### config.mk
export PLATFORM = asap7
export DESIGN_NAME = exfil_tx_fifo_flat
export DESIGN_NICKNAME = d
export VERILOG_FILES = /design/src/rtl/exfil_tx_fifo_if.sv /design/src/rtl/exfil_tx_fifo.sv /design/src/flat_wrapper.sv
export SDC_FILE = /design/constraint.sdc
export NUM_CORES = 1
export LEC_CHECK = 0
export BUFFER_PORTS_ARGS = -buffer_cell BUFx2_ASAP7_75t_R
export CAP_MARGIN = 15
export CELL_PAD_IN_SITES_DETAIL_PLACEMENT = 2
export CELL_PAD_IN_SITES_GLOBAL_PLACEMENT = 2
export CORE_UTILIZATION = 43
export CORNER = TC
export DETAILED_ROUTE_END_ITERATION = 10
export PLACE_DENSITY_LB_ADDON = 0.1
export SYNTH_ARGS = -nofsm -noshare
export SYNTH_HDL_FRONTEND = slang
export SYNTH_SLANG_ARGS = --single-unit
### constraint.sdc
# times in ps, capacitances in fF
create_clock -name clk24MHz -period 634 [get_ports clk24MHz]
set_input_delay 31.7 -clock clk24MHz [delete_from_list [all_inputs] [get_ports clk24MHz]]
set_output_delay 31.7 -clock clk24MHz [all_outputs]
set_load 3 [all_outputs]
### src/rtl/exfil_tx_fifo_if.sv
`default_nettype none
// ============================================================================
//  Module      : exfil_tx_fifo_if
//  Description : FT240X transmit-side bus bundle shared between the
//                exfiltration transmitter and the top level / command reader.
//  Signals     : rx_busy   - command reader owns the FT240X bus
//                ft_TXE    - FT240X TX FIFO full (high = do not write)
//                ft_d_out  - byte to drive onto ft240x_d
//                ft_d_oe   - top level drives ft240x_d from ft_d_out
//                ft_nWR    - FT240X write strobe, active low
//                tx_busy   - transmitter owns the FT240X bus
//  Modports    : master = transmitter side, slave = top level / reader side
//  Revision    : 1.0  initial release
// ============================================================================
interface exfil_tx_fifo_if;
    logic       rx_busy;
    logic       ft_TXE;
    logic [7:0] ft_d_out;
    logic       ft_d_oe;
    logic       ft_nWR;
    logic       tx_busy;

    modport master (
        input  rx_busy,
        input  ft_TXE,
        output ft_d_out,
        output ft_d_oe,
        output ft_nWR,
        output tx_busy
    );

    modport slave (
        output rx_busy,
        output ft_TXE,
        input  ft_d_out,
        input  ft_d_oe,
        input  ft_nWR,
        input  tx_busy
    );
endinterface
`default_nettype wire

### src/rtl/exfil_tx_fifo.sv
`default_nettype none
// ============================================================================
//  Module      : exfil_tx_fifo
//  Description : Captures the low address byte of target ROM reads that hit
//                the 256-byte exfiltration window, buffers them in a small
//                FIFO and writes them to the FT240X with WR#/TXE timing
//                (SETUP -> STROBE x WR_PULSE -> HOLD -> IDLE turnaround).
//  Ports       : clk24MHz, reset (sync, active high)
//                enable       - exfiltration enabled
//                exfil_addr   - window select vs addr_bus[17:8]
//                addr_bus     - target address bus (async)
//                tgt_nCE/tgt_nOEL/tgt_nOEH - target strobes (async, low)
//                ft           - exfil_tx_fifo_if.master FT240X bundle
//                overflow     - sticky: a capture was dropped
//                drop_count   - saturating count of dropped captures
//  Parameters  : DEPTH_LOG2 (FIFO depth = 2**DEPTH_LOG2), WR_PULSE (1..7)
//  Options     : EXFIL_DEDUP_EN - suppress captures equal to the last
//                pushed byte
//  Revision    : 1.0  initial release
// ============================================================================
module exfil_tx_fifo #(
    parameter int DEPTH_LOG2 = 4,
    parameter int WR_PULSE   = 2
) (
    input  wire logic        clk24MHz,
    input  wire logic        reset,
    input  wire logic        enable,
    input  wire logic [9:0]  exfil_addr,
    input  wire logic [17:0] addr_bus,
    input  wire logic        tgt_nCE,
    input  wire logic        tgt_nOEL,
    input  wire logic        tgt_nOEH,
    exfil_tx_fifo_if.master  ft,
    output logic             overflow,
    output logic [7:0]       drop_count
);

    localparam int         c_depth      = 1 << DEPTH_LOG2;
    localparam logic [2:0] c_pulse_last = 3'(WR_PULSE - 1);

    typedef enum logic [1:0] {
        S_IDLE   = 2'd0,
        S_SETUP  = 2'd1,
        S_STROBE = 2'd2,
        S_HOLD   = 2'd3
    } state_t;

    // ---------------- access detect ----------------
    logic w_access;
    logic r_sync1, r_sync2, r_sync3;
    logic w_strobe;

    assign w_access = !tgt_nCE && (!tgt_nOEL || !tgt_nOEH);

    always_ff @(posedge clk24MHz) begin
        if (reset) begin
            r_sync1 <= 1'b0;
            r_sync2 <= 1'b0;
            r_sync3 <= 1'b0;
        end else begin
            r_sync1 <= w_access;
            r_sync2 <= r_sync1;
            r_sync3 <= r_sync2;
        end
    end

    // Rising edge of the synchronised access; addr_bus has been stable for
    // at least two cycles by now, so sampling it directly is safe.
    assign w_strobe = r_sync2 && !r_sync3;

    // ---------------- capture qualification ----------------
    logic       w_match;
    logic [7:0] w_byte;
    logic       w_dup;
    logic       w_capture;

    assign w_match = w_strobe && enable && (addr_bus[17:8] == exfil_addr);
    assign w_byte  = addr_bus[7:0];

    // ---------------- FIFO ----------------
    logic [DEPTH_LOG2:0] r_wr_ptr, r_rd_ptr;
    logic [7:0]          r_mem [c_depth];
    logic                w_full, w_empty;
    logic                w_push, w_pop, w_drop;
    state_t              r_state, w_next;

    assign w_empty = (r_wr_ptr == r_rd_ptr);
    assign w_full  = (r_wr_ptr[DEPTH_LOG2] != r_rd_ptr[DEPTH_LOG2]) &&
                     (r_wr_ptr[DEPTH_LOG2-1:0] == r_rd_ptr[DEPTH_LOG2-1:0]);

    assign w_pop     = (r_state == S_HOLD);
    assign w_capture = w_match && !w_dup;
    // A simultaneous pop frees a slot, so a push into a full FIFO still fits.
    assign w_push    = w_capture && (!w_full || w_pop);
    assign w_drop    = w_capture && w_full && !w_pop;

`ifdef EXFIL_DEDUP_EN
    logic       r_last_valid;
    logic [7:0] r_last_byte;

    assign w_dup = r_last_valid && (r_last_byte == w_byte);

    // Invalidated while disabled so the first capture after enabling is kept.
    always_ff @(posedge clk24MHz) begin
        if (reset || !enable) begin
            r_last_valid <= 1'b0;
            r_last_byte  <= 8'h00;
        end else if (w_push) begin
            r_last_valid <= 1'b1;
            r_last_byte  <= w_byte;
        end
    end
`else
    assign w_dup = 1'b0;
`endif

    always_ff @(posedge clk24MHz) begin
        if (reset) begin
            r_wr_ptr   <= '0;
            r_rd_ptr   <= '0;
            overflow   <= 1'b0;
            drop_count <= 8'h00;
        end else begin
            if (w_push)
                r_wr_ptr <= r_wr_ptr + 1'b1;
            if (w_pop)
                r_rd_ptr <= r_rd_ptr + 1'b1;
            if (w_drop) begin
                overflow <= 1'b1;
                if (drop_count != 8'hFF)
                    drop_count <= drop_count + 8'h01;
            end
        end
    end

    // Storage is not reset; the pointers alone define the contents.
    always_ff @(posedge clk24MHz) begin
        if (!reset && w_push)
            r_mem[r_wr_ptr[DEPTH_LOG2-1:0]] <= w_byte;
    end

    // ---------------- TX FSM ----------------
    logic [2:0] r_pulse_cnt;
    logic       r_nwr;
    logic       r_bus_own;
    logic [7:0] r_d_out;

    always_ff @(posedge clk24MHz) begin
        if (reset)
            r_state <= S_IDLE;
        else
            r_state <= w_next;
    end

    // TXE and rx_busy are only consulted in IDLE; a started write completes.
    always_comb begin
        w_next = r_state;
        case (r_state)
            S_IDLE:   if (!w_empty && !ft.ft_TXE && !ft.rx_busy) w_next = S_SETUP;
            S_SETUP:  w_next = S_STROBE;
            S_STROBE: if (r_pulse_cnt == c_pulse_last) w_next = S_HOLD;
            S_HOLD:   w_next = S_IDLE;
            default:  w_next = S_IDLE;
        endcase
    end

    always_ff @(posedge clk24MHz) begin
        if (reset || r_state != S_STROBE)
            r_pulse_cnt <= 3'd0;
        else
            r_pulse_cnt <= r_pulse_cnt + 3'd1;
    end

    // Outputs are registered from the next state so WR# and OE are
    // glitch-free and change together with the state register.
    always_ff @(posedge clk24MHz) begin
        if (reset) begin
            r_nwr     <= 1'b1;
            r_bus_own <= 1'b0;
            r_d_out   <= 8'h00;
        end else begin
            r_nwr     <= (w_next != S_STROBE);
            r_bus_own <= (w_next != S_IDLE);
            if (r_state == S_IDLE && w_next == S_SETUP)
                r_d_out <= r_mem[r_rd_ptr[DEPTH_LOG2-1:0]];
        end
    end

    assign ft.ft_nWR    = r_nwr;
    assign ft.ft_d_oe   = r_bus_own;
    assign ft.tx_busy   = r_bus_own;
    assign ft.ft_d_out  = r_d_out;

endmodule
`default_nettype wire

### src/flat_wrapper.sv
// flat-port wrapper written by rule: the top's interface ports become plain ports
module exfil_tx_fifo_flat 
#(
    parameter int DEPTH_LOG2 = 4,
    parameter int WR_PULSE   = 2
)
  (clk24MHz, reset, enable, exfil_addr, addr_bus, tgt_nCE, tgt_nOEL, tgt_nOEH, overflow, drop_count, ft_rx_busy, ft_ft_TXE, ft_ft_d_out, ft_ft_d_oe, ft_ft_nWR, ft_tx_busy);
  exfil_tx_fifo_if ft_i ();
  input  wire logic clk24MHz;
  input  wire logic reset;
  input  wire logic enable;
  input  wire logic [9:0] exfil_addr;
  input  wire logic [17:0] addr_bus;
  input  wire logic tgt_nCE;
  input  wire logic tgt_nOEL;
  input  wire logic tgt_nOEH;
  output logic overflow;
  output logic [7:0] drop_count;
  input wire logic [$bits(ft_i.rx_busy)-1:0] ft_rx_busy;
  input wire logic [$bits(ft_i.ft_TXE)-1:0] ft_ft_TXE;
  output wire logic [$bits(ft_i.ft_d_out)-1:0] ft_ft_d_out;
  output wire logic [$bits(ft_i.ft_d_oe)-1:0] ft_ft_d_oe;
  output wire logic [$bits(ft_i.ft_nWR)-1:0] ft_ft_nWR;
  output wire logic [$bits(ft_i.tx_busy)-1:0] ft_tx_busy;
  assign ft_i.rx_busy = ft_rx_busy;
  assign ft_i.ft_TXE = ft_ft_TXE;
  assign ft_ft_d_out = ft_i.ft_d_out;
  assign ft_ft_d_oe = ft_i.ft_d_oe;
  assign ft_ft_nWR = ft_i.ft_nWR;
  assign ft_tx_busy = ft_i.tx_busy;
  exfil_tx_fifo #(.DEPTH_LOG2(DEPTH_LOG2), .WR_PULSE(WR_PULSE)) u_core (.clk24MHz(clk24MHz), .reset(reset), .enable(enable), .exfil_addr(exfil_addr), .addr_bus(addr_bus), .tgt_nCE(tgt_nCE), .tgt_nOEL(tgt_nOEL), .tgt_nOEH(tgt_nOEH), .ft(ft_i), .overflow(overflow), .drop_count(drop_count));
endmodule
### asap7_excerpts/config.mk
# From asap7/config.mk (excerpt)
# The design's config.mk overrides what is set with ?=.
export DONT_USE_CELLS          = *x1p*_ASAP7* *xp*_ASAP7*
export DONT_USE_CELLS          += SDF* ICG*
export PLACE_DENSITY ?= 0.60
export MIN_ROUTING_LAYER       ?= M2
export MIN_CLK_ROUTING_LAYER   ?= M4
export MAX_ROUTING_LAYER       ?= M7
### asap7_excerpts/tech.lef
# From asap7/lef/asap7_tech_1x_201209.lef (excerpt)
LAYER M2
  TYPE ROUTING ;
  DIRECTION HORIZONTAL ;
  WIDTH 0.018 ;
  PITCH 0.045 0.036 ;
END M2
LAYER M3
  TYPE ROUTING ;
  DIRECTION VERTICAL ;
  PITCH 0.036 ;
  WIDTH 0.018 ;
END M3
LAYER M4
  TYPE ROUTING ;
  DIRECTION HORIZONTAL ;
  PITCH 0.048 ;
  WIDTH 0.024 ;
END M4
LAYER M5
  TYPE ROUTING ;
  DIRECTION VERTICAL ;
  PITCH 0.048 ;
  WIDTH 0.024 ;
END M5
LAYER M6
  TYPE ROUTING ;
  DIRECTION HORIZONTAL ;
  PITCH 0.064 ;
  WIDTH 0.032 ;
END M6
LAYER M7
  TYPE ROUTING ;
  DIRECTION VERTICAL ;
  PITCH 0.064 ;
  WIDTH 0.032 ;
  TYPE ROUTING ;
  DIRECTION VERTICAL ;
END M7
# From asap7/lef/asap7sc7p5t_28_R_1x_220121a.lef (excerpt)
SITE asap7sc7p5t
  CLASS CORE ;
  SIZE 0.054 BY 0.270 ;
END asap7sc7p5t
### asap7_excerpts/setRC.tcl
# From asap7/setRC.tcl (excerpt)
# Resistance in kohm and capacitance in fF, per um of wire. Final timing uses extracted values instead.
set_layer_rc -layer M2 -resistance 4.62311E-02 -capacitance 1.84542E-01
set_layer_rc -layer M3 -resistance 3.63251E-02 -capacitance 1.53955E-01
set_layer_rc -layer M4 -resistance 2.03083E-02 -capacitance 1.89434E-01
set_layer_rc -layer M5 -resistance 1.93005E-02 -capacitance 1.71593E-01
set_layer_rc -layer M6 -resistance 1.18619E-02 -capacitance 1.76146E-01
set_layer_rc -layer M7 -resistance 1.25311E-02 -capacitance 1.47030E-01
set_wire_rc -signal -resistance 3.23151E-02 -capacitance 1.73323E-01
set_wire_rc -clock -resistance 5.13971E-02 -capacitance 1.44549E-01
### asap7_excerpts/cells.lib
/* Parts of the Liberty data used for synthesis and timing (excerpt, values as in the source).
   Cells: for some kinds of gate, the type with the most instances after synthesis of the first run.
   It also covers part of the worst setup path after layout of the first run. Some of that path's
   arcs have their delay table, with only the index points near the path's slews and loads. Of an
   arc's conditions, only those that set its delay on the path are kept. Units and nominal
   conditions, the same in each file, are given once. Everything else is left out. */
/* asap7/lib/NLDM/asap7sc7p5t_AO_RVT_TT_nldm_211120.lib.gz */
library (asap7sc7p5t_AO_RVT_TT_nldm_211120) {
  delay_model : table_lookup;
  capacitive_load_unit (1,ff);
  leakage_power_unit : "1pW";
  time_unit : "1ps";
  voltage_unit : "1V";
  nom_temperature : 25;
  nom_voltage : 0.7;
  operating_conditions (PVT_0P7V_25C) {
    process : 1;
    temperature : 25;
    voltage : 0.7;
  }
  lu_table_template (delay_template_7x7_x1) {
    variable_1 : input_net_transition;
    variable_2 : total_output_net_capacitance;
  }
  cell (AO21x1_ASAP7_75t_R) {
    area : 0.08748;
    leakage_power () {
      value : 121.333;
    }
    pin (Y) {
      direction : output;
      function : "(A1 * A2) + (B)";
    }
    pin (A1) {
      direction : input;
      capacitance : 0.556025;
    }
    pin (A2) {
      direction : input;
      capacitance : 0.57002;
    }
    pin (B) {
      direction : input;
      capacitance : 0.570737;
    }
  }
  cell (AOI221x1_ASAP7_75t_R) {
    area : 0.20412;
    pin (Y) {
      direction : output;
      function : "(!A1 * !B1 * !C) + (!A1 * !B2 * !C) + (!A2 * !B1 * !C) + (!A2 * !B2 * !C)";
      timing () {
        related_pin : "A2";
        timing_sense : negative_unate;
        timing_type : combinational;
        when : "(A1 * !B1 * !B2 * !C)";
        cell_fall (delay_template_7x7_x1) {
          index_1 ("10, 20");
          index_2 ("0.72, 1.44, 2.88");
          values ( \
            "16.6583, 21.0322, 29.5401", \
            "18.9935, 23.3884, 31.8487" \
          );
        }
      }
    }
    pin (A1) {
      direction : input;
      capacitance : 0.882277;
    }
    pin (A2) {
      direction : input;
      capacitance : 0.835462;
    }
    pin (B1) {
      direction : input;
      capacitance : 0.88196;
    }
    pin (B2) {
      direction : input;
      capacitance : 0.841105;
    }
    pin (C) {
      direction : input;
      capacitance : 0.869254;
    }
  }
}
/* asap7/lib/NLDM/asap7sc7p5t_INVBUF_RVT_TT_nldm_220122.lib.gz */
library (asap7sc7p5t_INVBUF_RVT_TT_nldm_211120) {
  lu_table_template (delay_template_7x7_x1) {
    variable_1 : input_net_transition;
    variable_2 : total_output_net_capacitance;
  }
  cell (BUFx2_ASAP7_75t_R) {
    area : 0.0729;
    leakage_power () {
      value : 136.426;
    }
    pin (Y) {
      direction : output;
      function : "A";
    }
    pin (A) {
      direction : input;
      capacitance : 0.534279;
    }
  }
  cell (BUFx6f_ASAP7_75t_R) {
    area : 0.1458;
    pin (Y) {
      direction : output;
      function : "A";
      timing () {
        related_pin : "A";
        timing_sense : positive_unate;
        timing_type : combinational;
        cell_fall (delay_template_7x7_x1) {
          index_1 ("20, 40");
          index_2 ("23.04, 46.08, 92.16");
          values ( \
            "33.9522, 46.7578, 72.028", \
            "40.2615, 53.0502, 78.4474" \
          );
        }
      }
    }
    pin (A) {
      direction : input;
      capacitance : 1.20287;
    }
  }
  cell (INVx1_ASAP7_75t_R) {
    area : 0.04374;
    leakage_power () {
      value : 51.1588;
    }
    pin (Y) {
      direction : output;
      function : "!A";
      timing () {
        related_pin : "A";
        timing_sense : negative_unate;
        timing_type : combinational;
        cell_rise (delay_template_7x7_x1) {
          index_1 ("80, 160, 320");
          index_2 ("11.52, 23.04, 46.08");
          values ( \
            "77.9532, 123.03, 213.516", \
            "106.1, 154.007, 243.749", \
            "146.785, 210.057, 305.864" \
          );
        }
      }
    }
    pin (A) {
      direction : input;
      capacitance : 0.619928;
    }
  }
}
/* asap7/lib/NLDM/asap7sc7p5t_OA_RVT_TT_nldm_211120.lib.gz */
library (asap7sc7p5t_OA_RVT_TT_nldm_211120) {
  lu_table_template (delay_template_7x7_x1) {
    variable_1 : input_net_transition;
    variable_2 : total_output_net_capacitance;
  }
  cell (OA211x2_ASAP7_75t_R) {
    area : 0.11664;
    pin (Y) {
      direction : output;
      function : "(A1 * B * C) + (A2 * B * C)";
      timing () {
        related_pin : "A2";
        timing_sense : positive_unate;
        timing_type : combinational;
        cell_fall (delay_template_7x7_x1) {
          index_1 ("5, 10, 20");
          index_2 ("1.44, 2.88");
          values ( \
            "31.5578, 35.5282", \
            "32.887, 36.8456", \
            "35.7935, 39.7477" \
          );
        }
      }
    }
    pin (A1) {
      direction : input;
      capacitance : 0.488092;
    }
    pin (A2) {
      direction : input;
      capacitance : 0.516908;
    }
    pin (B) {
      direction : input;
      capacitance : 0.393812;
    }
    pin (C) {
      direction : input;
      capacitance : 0.404454;
    }
  }
  cell (OA21x2_ASAP7_75t_R) {
    area : 0.10206;
    leakage_power () {
      value : 177.822;
    }
    pin (Y) {
      direction : output;
      function : "(A1 * B) + (A2 * B)";
    }
    pin (A1) {
      direction : input;
      capacitance : 0.554684;
    }
    pin (A2) {
      direction : input;
      capacitance : 0.584891;
    }
    pin (B) {
      direction : input;
      capacitance : 0.572654;
    }
  }
}
/* asap7/lib/NLDM/asap7sc7p5t_SEQ_RVT_TT_nldm_220123.lib */
library (asap7sc7p5t_SEQ_RVT_TT_nldm_220123) {
  cell (DFFHQNx1_ASAP7_75t_R) {
    area : 0.2916;
    leakage_power () {
      value : 229.737;
    }
    pin (QN) {
      direction : output;
      function : "IQN";
    }
    pin (CLK) {
      direction : input;
      capacitance : 0.474736;
    }
    pin (D) {
      direction : input;
      capacitance : 0.558822;
    }
    ff (IQN,IQNN) {
      clocked_on : "CLK";
      next_state : "!D";
    }
  }
}
The excerpt's cells in the synthesized netlist of the first run
cells by type
  library cell      number  area (um^2)
  INVx1             166     7.261
  DFFHQNx1          165     48.114
  AO21x1            152     13.297
  OA21x2            134     13.676
  OA211x2           68      7.932
  BUFx2             57      4.155
  BUFx6f            9       1.312
  AOI221x1          4       0.816
  other types (27)  280     29.612
  all cells         1035    126.175

Worst setup path after layout of the first run, arc by arc
Extracted parasitics: loads include the wires, and delays are computed at the effective capacitance, not at the whole load.

start of the path
  path type = register -> register
  launch clock arrival = 85.4 ps

arc by arc
  library cell  arc        edges         input wire delay (ps)  input transition (ps)  output load (fF)  cell delay (ps)
  DFFHQNx2      CLK -> QN  rise -> fall  0.0                    16.9                   3.15              67.8
  BUFx6f        A -> Y     fall -> fall  0.4                    31.5                   60.73             36.9
  INVx1         A -> Y     fall -> rise  58.0                   192.2                  15.18             128.8
  BUFx3         A -> Y     rise -> rise  0.3                    174.3                  9.29              55.0
  AO21x1        A2 -> Y    rise -> rise  0.9                    35.4                   1.07              25.9
  AOI221x1      A2 -> Y    rise -> fall  0.1                    14.5                   1.21              20.6
  AO32x1        B2 -> Y    fall -> fall  0.2                    45.1                   0.89              42.1
  OA211x2       A2 -> Y    fall -> fall  0.1                    14.4                   0.61              31.9

end of the path
  data arrival time = 554.6 ps
  data required time = 711.2 ps
  slack = 156.6 ps

==> summary.txt, run 1 <==
Outcome
  – Outcome: finished, final reports clean

Logic synthesis
  – Post-Syn Nets: 1071
  – Compound-Gate Fraction of Synth Area: 0.325
  – Synth unique cells: 35
  – Top post-synthesis cells by count: INVx1, DFFHQNx1, AO21x1, OA21x2, OA211x2
  – Mapped Cells: 1035
  – Synth top area cells: DFFHQNx1, OA21x2, AO21x1, OA211x2, INVx1
  – Adder-cell share of the synthesized area: 0
  – Ys Warns: 1
  – Post-synth ARST share: 0
  – Ys flop type: DFFHQNx1
  – Flops & latches, synth: 165
  – Mapped Area: 126 sq um
  – Synth Area per Inst: 0.122 sq um
  – Largest family of logic cells by synthesized area: compound AO/OA/AOI/OAI gates
  – Top cell type's share of synthesized area: 0.381
  – XOR/XNOR Fraction of Synth Area: 0.0283
  – Register area share after synthesis: 0.381
  – Count leader, synth: INVx1
  – Simple-gate share of the synthesized area: 0.147
  – Post-synth top area cell: DFFHQNx1

Clocking
  – Root buf cell: BUFx4
  – # H-tree levels: 4
  – CTS tree: done
  – CTS max path bufs: 2
  – # Post-CTS Setup Buffers: 0
  – Clock Latency Late Sink: 89 ps
  – Clk pin slew, worst setup/hold paths: 25 ps
  – CTS Buf Count: 17
  – Clock sinks: 165

Placement
  – Post-place setup slack: 214 ps
  – IO buf count: 55
  – RD Place Congestion: 0.571
  – HPWL after detailed placement: 2170 microns
  – Post-Place Cells: 1132
  – Placed instance area: 127 sq um

Worst setup path
  – Startpoint type of the worst setup path: flop
  – Crit path DAT: 555 ps
  – Crit end category: flop
  – CP Max Fanout: 72
  – Worst reg-to-reg path cell count: 7
  – Critical Path RT: 711 ps
  – Worst Path Class, Setup: flop to flop

Routing
  – Routed Antenna Nets: 0
  – Via Count: 9133
  – Final wirelength: 3290 microns
  – DR vias/cell: 7.77
  – 1st-pass router iterations: 6
  – Drt first-iter violations: 177
  – Per-cell routed wire length: 2.80 microns
  – Drc violations: 0

Power and ir drop
  – Clock share of power: 0.498
  – Flop pwr share: 0.475
  – Leakage Power: 144 nW
  – Final Power: 649 uW
  – Cell Int Power: 506 uW
  – Comb pwr share: 0.027
  – Power per cell area: 4830 nW/um^2
  – Switching power share of the total: 0.221
  – NetSw: 143 uW
  – Peak supply drop: 1.64 mV

Timing
  – Clock Skew: 8.39 ps
  – Final setup margin: 157 ps
  – WHS: 1.64 ps
  – TNS Setup: 0 ps
  – RSZ-0062 raised after global routing: false
  – F_max: 2090 MHz
  – Final hold viol count: 0
  – Post-layout minimum cycle time: 477 ps
  – Final worst-path cycle share: 0.753
  – Least-Margin Pin Slew: 224 ps
  – Final Slew Violations: 0
  – Slew headroom: 0.299
  – Setup violations, final: 0

Cells and area
  – Fill count: 1933
  – # nets final: 1072
  – Design area: 135 sq um
  – P&R area growth vs syn: 6.60%
  – Post-Route Utilization: 0.463
  – Layout cell share with drive strength beyond 1: 0.357
  – Final non-filler cell total: 1175
  – N_diodes: 0

Die
  – Rows: 63
  – Die Y: 19.1 microns
  – Die Wd: 19.1 microns
  – Num ports: 56
  – Core area: 290 sq um
  – Initial core utilization: 0.435
  – Die area: 366 sq um

GRT
  – Global-route wire length before repair: 4900 microns
  – Grt total ovfl: 0
  – Vias in the first global route: 8618
  – Largest net degree at the start of global routing: 73
  – All-Layer GR Usage: 0.109

Worst hold path
  – Worst hold stages: 2
  – Worst Hold Class: primary input to flop

Job
  – Maxcap violations: 0
==> worst paths after layout <==
kind                                 to          startpoint  slack (ps)
hold reg to reg          u_core.r_sync2      u_core.r_sync1          50
setup reg to reg  u_core.ft.ft_d_out[2]  u_core.r_rd_ptr[0]         157
hold / removal      u_core.r_mem[13][2]         addr_bus[2]           2
setup / recovery  u_core.ft.ft_d_out[2]  u_core.r_rd_ptr[0]         157
==> metal layers <==
layer / vias to the layer above / wire length (microns) / global-route usage
M7: - / 0 / 0
M6: 0 / 0 / 0
M5: 0 / 46 / 0.0204
M4: 50 / 182 / 0.0230
M3: 337 / 1660 / 0.229
M2: 5251 / 1400 / 0.257
M1: 3495 / - / -
==> cells by family (layout without fill, tap and decap cells) <==
group	Yosys count	after routing
buf+inv	256	270
compound gates	395	395
xor+xnor	22	22
flops	165	165
simple gates	197	197
==> what timing repair did <==
action	CTS	global route
gates resized for setup	0	0
endpoints found under the hold margin	24	3
hold buffers	9	2
==> cells in the final DEF, fill, tap and decap left out, types with 14 or more instances in the layout <==
master | netlist | layout
OA21x2 | 134 | 134
OR3x1 | 32 | 32
NAND2x1 | 55 | 55
BUFx2 | 57 | 68
OA211x2 | 68 | 68
BUFx10 | 0 | 17
NOR2x1 | 18 | 18
AND2x2 | 28 | 28
AO21x1 | 152 | 152
XNOR2x2 | 16 | 16
AND3x1 | 21 | 21
INVx1 | 166 | 166
OR4x1 | 14 | 14
DFFHQNx1 | 165 | 163
==> final cells by class <==
class,instances,area [sq um],area share
Multi-Input combinational cell,614,63.1,0.469
Timing Repair Buffer,72,5.57,0.0414
Tap cell,126,3.67,0.0273
Clock inverter,8,1.24,0.00921
Inverter,166,7.26,0.0540
Clock buffer,24,5.47,0.0407
Sequential cell,165,48.1,0.358
==> registers in the layout, indices dropped and copies added, names as in the netlist <==
signal              flops
u_core.r_sync2          1
u_core.r_sync1          1
u_core.ft.ft_d_oe       1
u_core.r_wr_ptr         5
u_core.r_sync3          1
u_core.r_pulse_cnt      3
u_core.drop_count       8
u_core.r_mem          128
u_core.r_rd_ptr         5
u_core.r_state          2
u_core.ft.ft_nWR        1
u_core.overflow         1
u_core.ft.ft_d_out      8
==> power by group through the flow <==
stage	Sequential, mW	Clock (mW)	Combinational, mW
floorplan	0.320	0	0.00968
global placement	0.320	0	0.0165
detailed placement	0.320	0	0.0166
CTS	0.309	0.325	0.0174
global route	0.308	0.333	0.0184
finish	0.308	0.323	0.0175
==> worst max-delay path, stage by stage (launching register included) <==
cell and delay, ps:
DFFHQNx2 68, BUFx6f 37, INVx1 129, BUFx3 55, AO21x1 26, AOI221x1 21, AO32x1 42, OA211x2 32
Power figures use the tool's default switching activity.
==> run 2: changes to the inputs <==
--- a/config.mk
+++ b/config.mk
@@ -9,7 +9,7 @@
 export CAP_MARGIN = 15
 export CELL_PAD_IN_SITES_DETAIL_PLACEMENT = 2
 export CELL_PAD_IN_SITES_GLOBAL_PLACEMENT = 2
-export CORE_UTILIZATION = 43
+export CORE_UTILIZATION = 40
 export CORNER = TC
 export DETAILED_ROUTE_END_ITERATION = 10
 export PLACE_DENSITY_LB_ADDON = 0.1
==> constraint.sdc (replaced) <==
# times in ps, capacitances in fF
create_clock -name clk24MHz -period 460 [get_ports clk24MHz]
set_input_delay 23 -clock clk24MHz [delete_from_list [all_inputs] [get_ports clk24MHz]]
set_output_delay 23 -clock clk24MHz [all_outputs]
set_load 3 [all_outputs]
==> run 2 against run 1 <==
Net effect: non-clock buffer count grew 17; critical path depth shrank 1; largest power group unchanged; combinational power grew 45%; clock-buffer cell count grew 1; utilization shrank 2.6 points; cell count grew 1.8%; critical endpoint is now u_core.r_mem[0][7]; fmax grew 39%; clock skew shrank 2.0 ps; die area grew 6.7%.
==> summary.txt, run 2 (synthesis gave the netlist of run 1 again) <==
Outcome
  – Outcome: finished, final reports clean

Die
  – Die area: 390 sq um (+6.7%)
  – Initial core utilization: 0.406 (-0.0288)
  – Num ports: 56 (unchanged)
  – Die Y: 19.8 microns (+3.3%)
  – Rows: 65 (+3.2%)
  – Die Wd: 19.8 microns (+3.3%)
  – Core area: 311 sq um (+7.1%)

Worst setup path
  – Top Family by Delay on Critical Path: simple AND/OR/NAND/NOR gates
  – Largest stage delay, worst path: 89 ps (-40 ps)
  – Slowest-stage cell, CP: AND5x2
  – Critical Path RT: 532 ps (-179 ps)
  – Crit end category: flop
  – Worst Path Class, Setup: flop to flop
  – Cell mode on critical path: AND5x2
  – Crit path cell chain: AND2x2, AND5x2, AND5x2, BUFx6f, AO21x1, OA21x2
  – Crit path DAT: 415 ps (-139 ps)
  – CP Max Fanout: 38 (-47%)
  – Crit path buf inv count: 1 (-2)
  – Startpoint type of the worst setup path: flop

Timing
  – Clock Skew: 6.39 ps (-2.01 ps)
  – F_max: 2920 MHz (+39%)
  – Setup violations, final: 0 (unchanged)
  – Least-Margin Pin Slew: 143 ps (-81.0 ps)
  – TNS Setup: 0 ps (unchanged)
  – Final setup margin: 117 ps (-39.4 ps)
  – Final worst-path cycle share: 0.745 (-0.00773)
  – Slew headroom: 0.552 (+0.253)
  – RSZ-0062 raised after global routing: false
  – Final Slew Violations: 0 (unchanged)
  – Final hold viol count: 0 (unchanged)
  – WHS: 4.06 ps (+2.42 ps)
  – Post-layout minimum cycle time: 343 ps (-135 ps)

Cells and area
  – Register Area: 48.1 sq um (unchanged)
  – P&R area growth vs syn: 7.70%
  – Most frequent cells in the layout: INVx1, DFFHQNx1, AO21x1
  – Layout cell share with drive strength beyond 1: 0.367 (+0.0103)
  – Commonest non-fill, non-tap cell in the layout: INVx1
  – Final non-filler cell total: 1196 (+1.8%)
  – N_diodes: 0 (unchanged)
  – Fill count: 2009 (+3.9%)
  – Multi-input gate area: 63.1 sq um (unchanged)
  – Design area: 136 sq um (+1.0%)
  – # nets final: 1089 (+1.6%)
  – Largest register FFs: 128 (unchanged)
  – Post-Route Utilization: 0.437 (-0.0262)

GRT
  – Global-route wire length before repair: 4900 microns (about the same)
  – Vias in the first global route: 8708 (+1.0%)
  – Largest net degree at the start of global routing: 49 (-33%)
  – Grt total ovfl: 0 (unchanged)
  – All-Layer GR Usage: 0.102 (-0.00709)

Routing
  – 1st-pass router iterations: 4 (-2)
  – Via Count: 9179 (+0.50%)
  – Per-cell routed wire length: 2.70 microns (-3.5%)
  – DR vias/cell: 7.67 (-1.3%)
  – Drt first-iter violations: 191 (+7.9%)
  – Routed Antenna Nets: 0 (unchanged)
  – Final wirelength: 3230 microns (-1.8%)
  – Drc violations: 0 (unchanged)

Clocking
  – # H-tree levels: 4 (unchanged)
  – Root buf cell: BUFx4
  – Clock sinks: 165 (unchanged)
  – CTS max path bufs: 2 (unchanged)
  – CTS Buf Count: 17 (unchanged)
  – Clk pin slew, worst setup/hold paths: 18 ps (-7 ps)
  – CTS tree: done
  – Clock Latency Late Sink: 89 ps (about the same)
  – Post-CTS sizing: 0 (unchanged)

Job
  – Maxcap violations: 0 (unchanged)

Worst hold path
  – Worst Hold Class: primary input to flop

Power and ir drop
  – Final Power: 896 uW (+38%)
  – Power per cell area: 6590 nW/um^2 (+37%)
  – Peak supply drop: 2.39 mV (+45%)
  – Leakage Power: 147 nW (+1.9%)

Placement
  – HPWL after detailed placement: 2170 microns (about the same)
  – IO buf count: 55 (unchanged)
  – Post-Place Cells: 1147 (+1.3%)
  – RD Place Congestion: 0.544 (-4.6%)
  – Post-place setup slack: 123 ps (-91.1 ps)
  – Placed instance area: 128 sq um (+0.90%)
==> run 2: cell types whose count changed in the layout (fill, tap and decap cells not counted) <==
| cell | before | now |
|---|---|---|
| BUFx10 | 17 | 19 |
| BUFx2 | 68 | 72 |
| BUFx24 | 4 | 3 |
| BUFx3 | 2 | 12 |
| BUFx4f | 0 | 2 |
| BUFx6f | 4 | 5 |
| CKINVDCx5p33 | 1 | 0 |
| INVx3 | 2 | 0 |
| INVx5 | 3 | 4 |
| INVx6 | 1 | 2 |
==> run 2: final timing paths <==
kind                                     start                  end  slack [ps]  cells after the start
worst max-delay path            u_core.r_sync3   u_core.r_mem[0][7]         117                      6
worst min-delay path               addr_bus[7]  u_core.r_mem[13][7]           4                      3
worst max register to register  u_core.r_sync3   u_core.r_mem[0][7]         117                      6
worst min register to register  u_core.r_sync1       u_core.r_sync2          52                      1
==> run 2: per-layer routing <==
| layer | wire length (microns) | GRT usage |
|---|---|---|
| M3 | 1620 | 0.214 |
| M6 | 0 | 0 |
| M4 | 172 | 0.0234 |
| M2 | 1390 | 0.242 |
| M5 | 42 | 0.0158 |
| M7 | 0 | 0 |
==> run 2: area by class of cell <==
cell class | count | share of cell area
sequential | 165 | 0.354
timing repair buffer | 89 | 0.0517
clock inverter | 7 | 0.00730
multi-input combinational | 614 | 0.465
tap | 130 | 0.0279
inverter | 166 | 0.0534
clock buffer | 25 | 0.0407
==> run 2: where the power goes <==
part           total, mW  internal [mW]  switching, mW  leakage (nW)
registers          0.425          0.425       0.000195          36.2
logic             0.0253         0.0109         0.0144           101
clock network      0.446          0.262          0.183          9.37
total              0.896          0.698          0.198           147
==> run 2: worst register-to-register path: cells and delay by family, from the launching register on <==
| kind | cells | stage delay (ps) |
|---|---|---|
| AND/OR/NAND/NOR | 3 | 152 |
| flip-flops | 1 | 50 |
| AO/OA/AOI/OAI | 2 | 62 |
| buffers and inverters | 1 | 64 |
==> run 2: repair_timing <==
| action | CTS | global route |
|---|---|---|
| hold buffers | 17 | 0 |
| setup endpoints to repair | 0 | 0 |
| hold endpoints to repair | 134 | 0 |
| setup buffers | 0 | 0 |
==> run 3: changes to the inputs <==
--- a/config.mk
+++ b/config.mk
@@ -9,7 +9,7 @@
 export CAP_MARGIN = 15
 export CELL_PAD_IN_SITES_DETAIL_PLACEMENT = 2
 export CELL_PAD_IN_SITES_GLOBAL_PLACEMENT = 2
-export CORE_UTILIZATION = 40
+export CORE_UTILIZATION = 36
 export CORNER = TC
 export DETAILED_ROUTE_END_ITERATION = 10
 export PLACE_DENSITY_LB_ADDON = 0.1
==> constraint.sdc (replaced) <==
# times in ps, capacitances in fF
create_clock -name clk24MHz -period 285 [get_ports clk24MHz]
set_input_delay 14.25 -clock clk24MHz [delete_from_list [all_inputs] [get_ports clk24MHz]]
set_output_delay 14.25 -clock clk24MHz [all_outputs]
set_load 3 [all_outputs]
==> run 3 against run 2 <==
Net effect: the run now ends with setup timing unresolved; hold slack better by 0.45 ps; register-to-register slack got worse by 120 ps; critical path depth unchanged; clock-buffer cell count down 2; sequential power up 62%; power increased by 50%; die area up 10%; sequential cell count unchanged; via count up 3.3%; wire length is 10% higher; cell count up 8.3%; fmax up 18%; largest power group is now registers.
==> summary.txt, run 3 (synthesis gave the netlist of run 1 again) <==
Outcome
  – Outcome: finished with violations
  – Failing checks: setup timing

Worst setup path
  – Slowest-stage cell, CP: DFFHQNx2
  – Largest stage delay, worst path: 70 ps (-19 ps)
  – Crit path buf inv count: 1 (unchanged)
  – Startpoint type of the worst setup path: flop
  – Crit path cell chain: XOR2x1, OR4x2, BUFx6f, OA211x2, AO21x1, OA21x2
  – Crit end category: flop
  – Reg2Reg Setup Slack: -6 ps (-123 ps)
  – Top Family by Delay on Critical Path: compound AO/OA/AOI/OAI gates
  – RR Startpoint: u_core.r_rd_ptr[1]
  – CP Max Fanout: 8 (-79%)
  – Critical Path RT: 365 ps (-168 ps)
  – Worst reg-to-reg path cell count: 6 (unchanged)
  – Crit path DAT: 371 ps (-45 ps)
  – Worst Path Class, Setup: flop to flop
  – Reg2reg end: u_core.r_mem[7][4]

Die
  – Die Y: 20.7 microns (+4.9%)
  – Rows: 69 (+6.2%)
  – Initial core utilization: 0.362 (-0.0434)
  – Die area: 429 sq um (+10%)
  – Num ports: 56 (unchanged)
  – Die Wd: 20.7 microns (+4.9%)
  – Core area: 348 sq um (+12%)

Worst hold path
  – Worst Hold Class: primary input to flop
  – Min-Delay Endpoint: u_core.r_mem[11][3]
  – Worst hold stages: 3 (unchanged)
  – Hold Crit Start: addr_bus[3]

Clocking
  – CTS tree: done
  – CTS Buf Count: 17 (unchanged)
  – # H-tree levels: 4 (unchanged)
  – Clock Latency Late Sink: 88 ps (about the same)
  – Clock sinks: 165 (unchanged)
  – Root buf cell: BUFx4
  – CTS max path bufs: 2 (unchanged)
  – Clk pin slew, worst setup/hold paths: 19 ps (about the same)

Timing
  – Post-layout minimum cycle time: 291 ps (-51.9 ps)
  – WHS: 4.51 ps (+0.451 ps)
  – Final hold viol count: 0 (unchanged)
  – Setup violations, final: 96 (+96)
  – Final Slew Violations: 0 (unchanged)
  – Slew headroom: 0.705 (+0.153)
  – Least-Margin Pin Slew: 94.2 ps (-49.0 ps)
  – Final setup margin: -5.88 ps (-123 ps)
  – Clock Skew: 7.10 ps (+0.716 ps)
  – RSZ-0062 raised after global routing: true
  – F_max: 3440 MHz (+18%)
  – Final worst-path cycle share: 1.02 (+0.275)

Cells and area
  – P&R area growth vs syn: 15.0%
  – N_diodes: 0 (unchanged)
  – Design area: 145 sq um (+6.8%)
  – Commonest non-fill, non-tap cell in the layout: INVx1
  – Most frequent cells in the layout: INVx1, DFFHQNx1, AO21x1
  – # nets final: 1180 (+8.4%)
  – Largest register FFs: 128 (unchanged)
  – Layout cell share with drive strength beyond 1: 0.427 (+0.0602)

GRT
  – Vias in the first global route: 9210 (+5.8%)
  – Largest net degree at the start of global routing: 25 (-49%)
  – All-Layer GR Usage: 0.100 (-0.00225)
  – Grt total ovfl: 0 (unchanged)
  – Global-route wire length before repair: 5240 microns (+7.0%)

Routing
  – Final wirelength: 3550 microns (+10%)
  – DR WL M3: 1790 microns (+11%)
  – Per-cell routed wire length: 2.74 microns (+1.7%)
  – Drc violations: 0 (unchanged)
  – Via Count: 9481 (+3.3%)
  – M4 wire len: 166 microns (-3.5%)
  – DR vias/cell: 7.32 (-4.6%)
  – Routed Antenna Nets: 0 (unchanged)
  – Routed M2 length: 1550 microns (+11%)
  – 1st-pass router iterations: 4 (unchanged)
  – Drt first-iter violations: 122 (-36%)

Placement
  – RD Place Congestion: 0.575 (+5.7%)
  – IO buf count: 55 (unchanged)
  – Placed instance area: 135 sq um (+5.6%)
  – HPWL after detailed placement: 2450 microns (+13%)

Job
  – Maxcap violations: 0 (unchanged)

Power and ir drop
  – Peak supply drop: 3.05 mV (+28%)
  – Power per cell area: 9250 nW/um^2 (+40%)
  – Final Power: 1.34 mW (+50%)
  – Leakage Power: 169 nW (+15%)
run 3: cell count changes in the layout (fill, tap and decap cells not counted), moves of 3 or more:
| cell | before | now |
|---|---|---|
| BUFx6f | 5 | 36 |
| OR5x1 | 9 | 6 |
| BUFx4f | 2 | 6 |
| INVx3 | 0 | 5 |
| OR4x1 | 14 | 9 |
| OR5x2 | 0 | 3 |
| OR4x2 | 0 | 5 |
| BUFx3 | 12 | 45 |
| BUFx2 | 72 | 94 |
run 3: worst min-delay path, stage by stage:
cell and delay [ps]:
BUFx2 15, BUFx2 42, OA21x2 35
run 3: cell type report:
type / instances / area [sq um]
clock buffers: 23 / 4.34
well taps: 138 / 4.02
flip-flops and latches: 165 / 48.1
fillers: 2209 / 203
multi-input cells: 616 / 63.8
repair buffers: 178 / 16.7
inverters: 166 / 7.29
clock inverters: 9 / 0.802
run 3: worst max-delay path by stage:
stage,end,slack (ps),startpoint,depth (start not counted)
after floorplan,u_core.ft.ft_d_out[0],0.1,u_core.r_wr_ptr[3],7
after detailed placement,u_core.ft.ft_d_out[5],-11,u_core.r_rd_ptr[1],8
final,u_core.r_mem[7][4],-6,u_core.r_rd_ptr[1],6
after global placement,u_core.ft.ft_d_out[4],-11,u_core.r_rd_ptr[1],8
after global routing,u_core.r_mem[7][0],-11,u_core.r_rd_ptr[0],6
after CTS,u_core.r_mem[7][4],-3,u_core.r_rd_ptr[0],6
run 3: timing repair:
item / in CTS / in global routing
hold buffers: 35 / 1
gates resized for setup: 17 / 12
pin swaps: 8 / 17
setup buffers: 4 / 2
cloned: 2 / 3
endpoints found under the setup margin: 137 / 139
hold endpoints to repair: 139 / 1
run 3: metal layers:
| metal | up-vias | track usage | share of wire |
|---|---|---|---|
| M1 | 3713 | - | - |
| M2 | 5447 | 0.230 | 0.43 |
| M3 | 279 | 0.212 | 0.50 |
| M4 | 42 | 0.0226 | 0.047 |
| M5 | 0 | 0.0184 | 0.013 |
| M6 | 0 | 0 | 0 |
| M7 | - | 0 | 0 |
run 3: power by group:
part | internal, mW | total (mW) | switching [mW]
Sequential | 0.686 | 0.687 | 0.000292
Combinational | 0.0207 | 0.0463 | 0.0254
Clock | 0.327 | 0.609 | 0.281
run 3: metrics by stage:
step                       util  worst slack [ps]  setup TNS [ps]  std cells
after floorplan               -             0.149               0       1035
after global placement    0.389             -10.9            -165       1216
after detailed placement  0.389             -10.7            -292       1216
after CTS                 0.414             -3.26            -130       1289
after global routing      0.417             -11.0            -929       1295
final                     0.417             -5.88            -144       1295
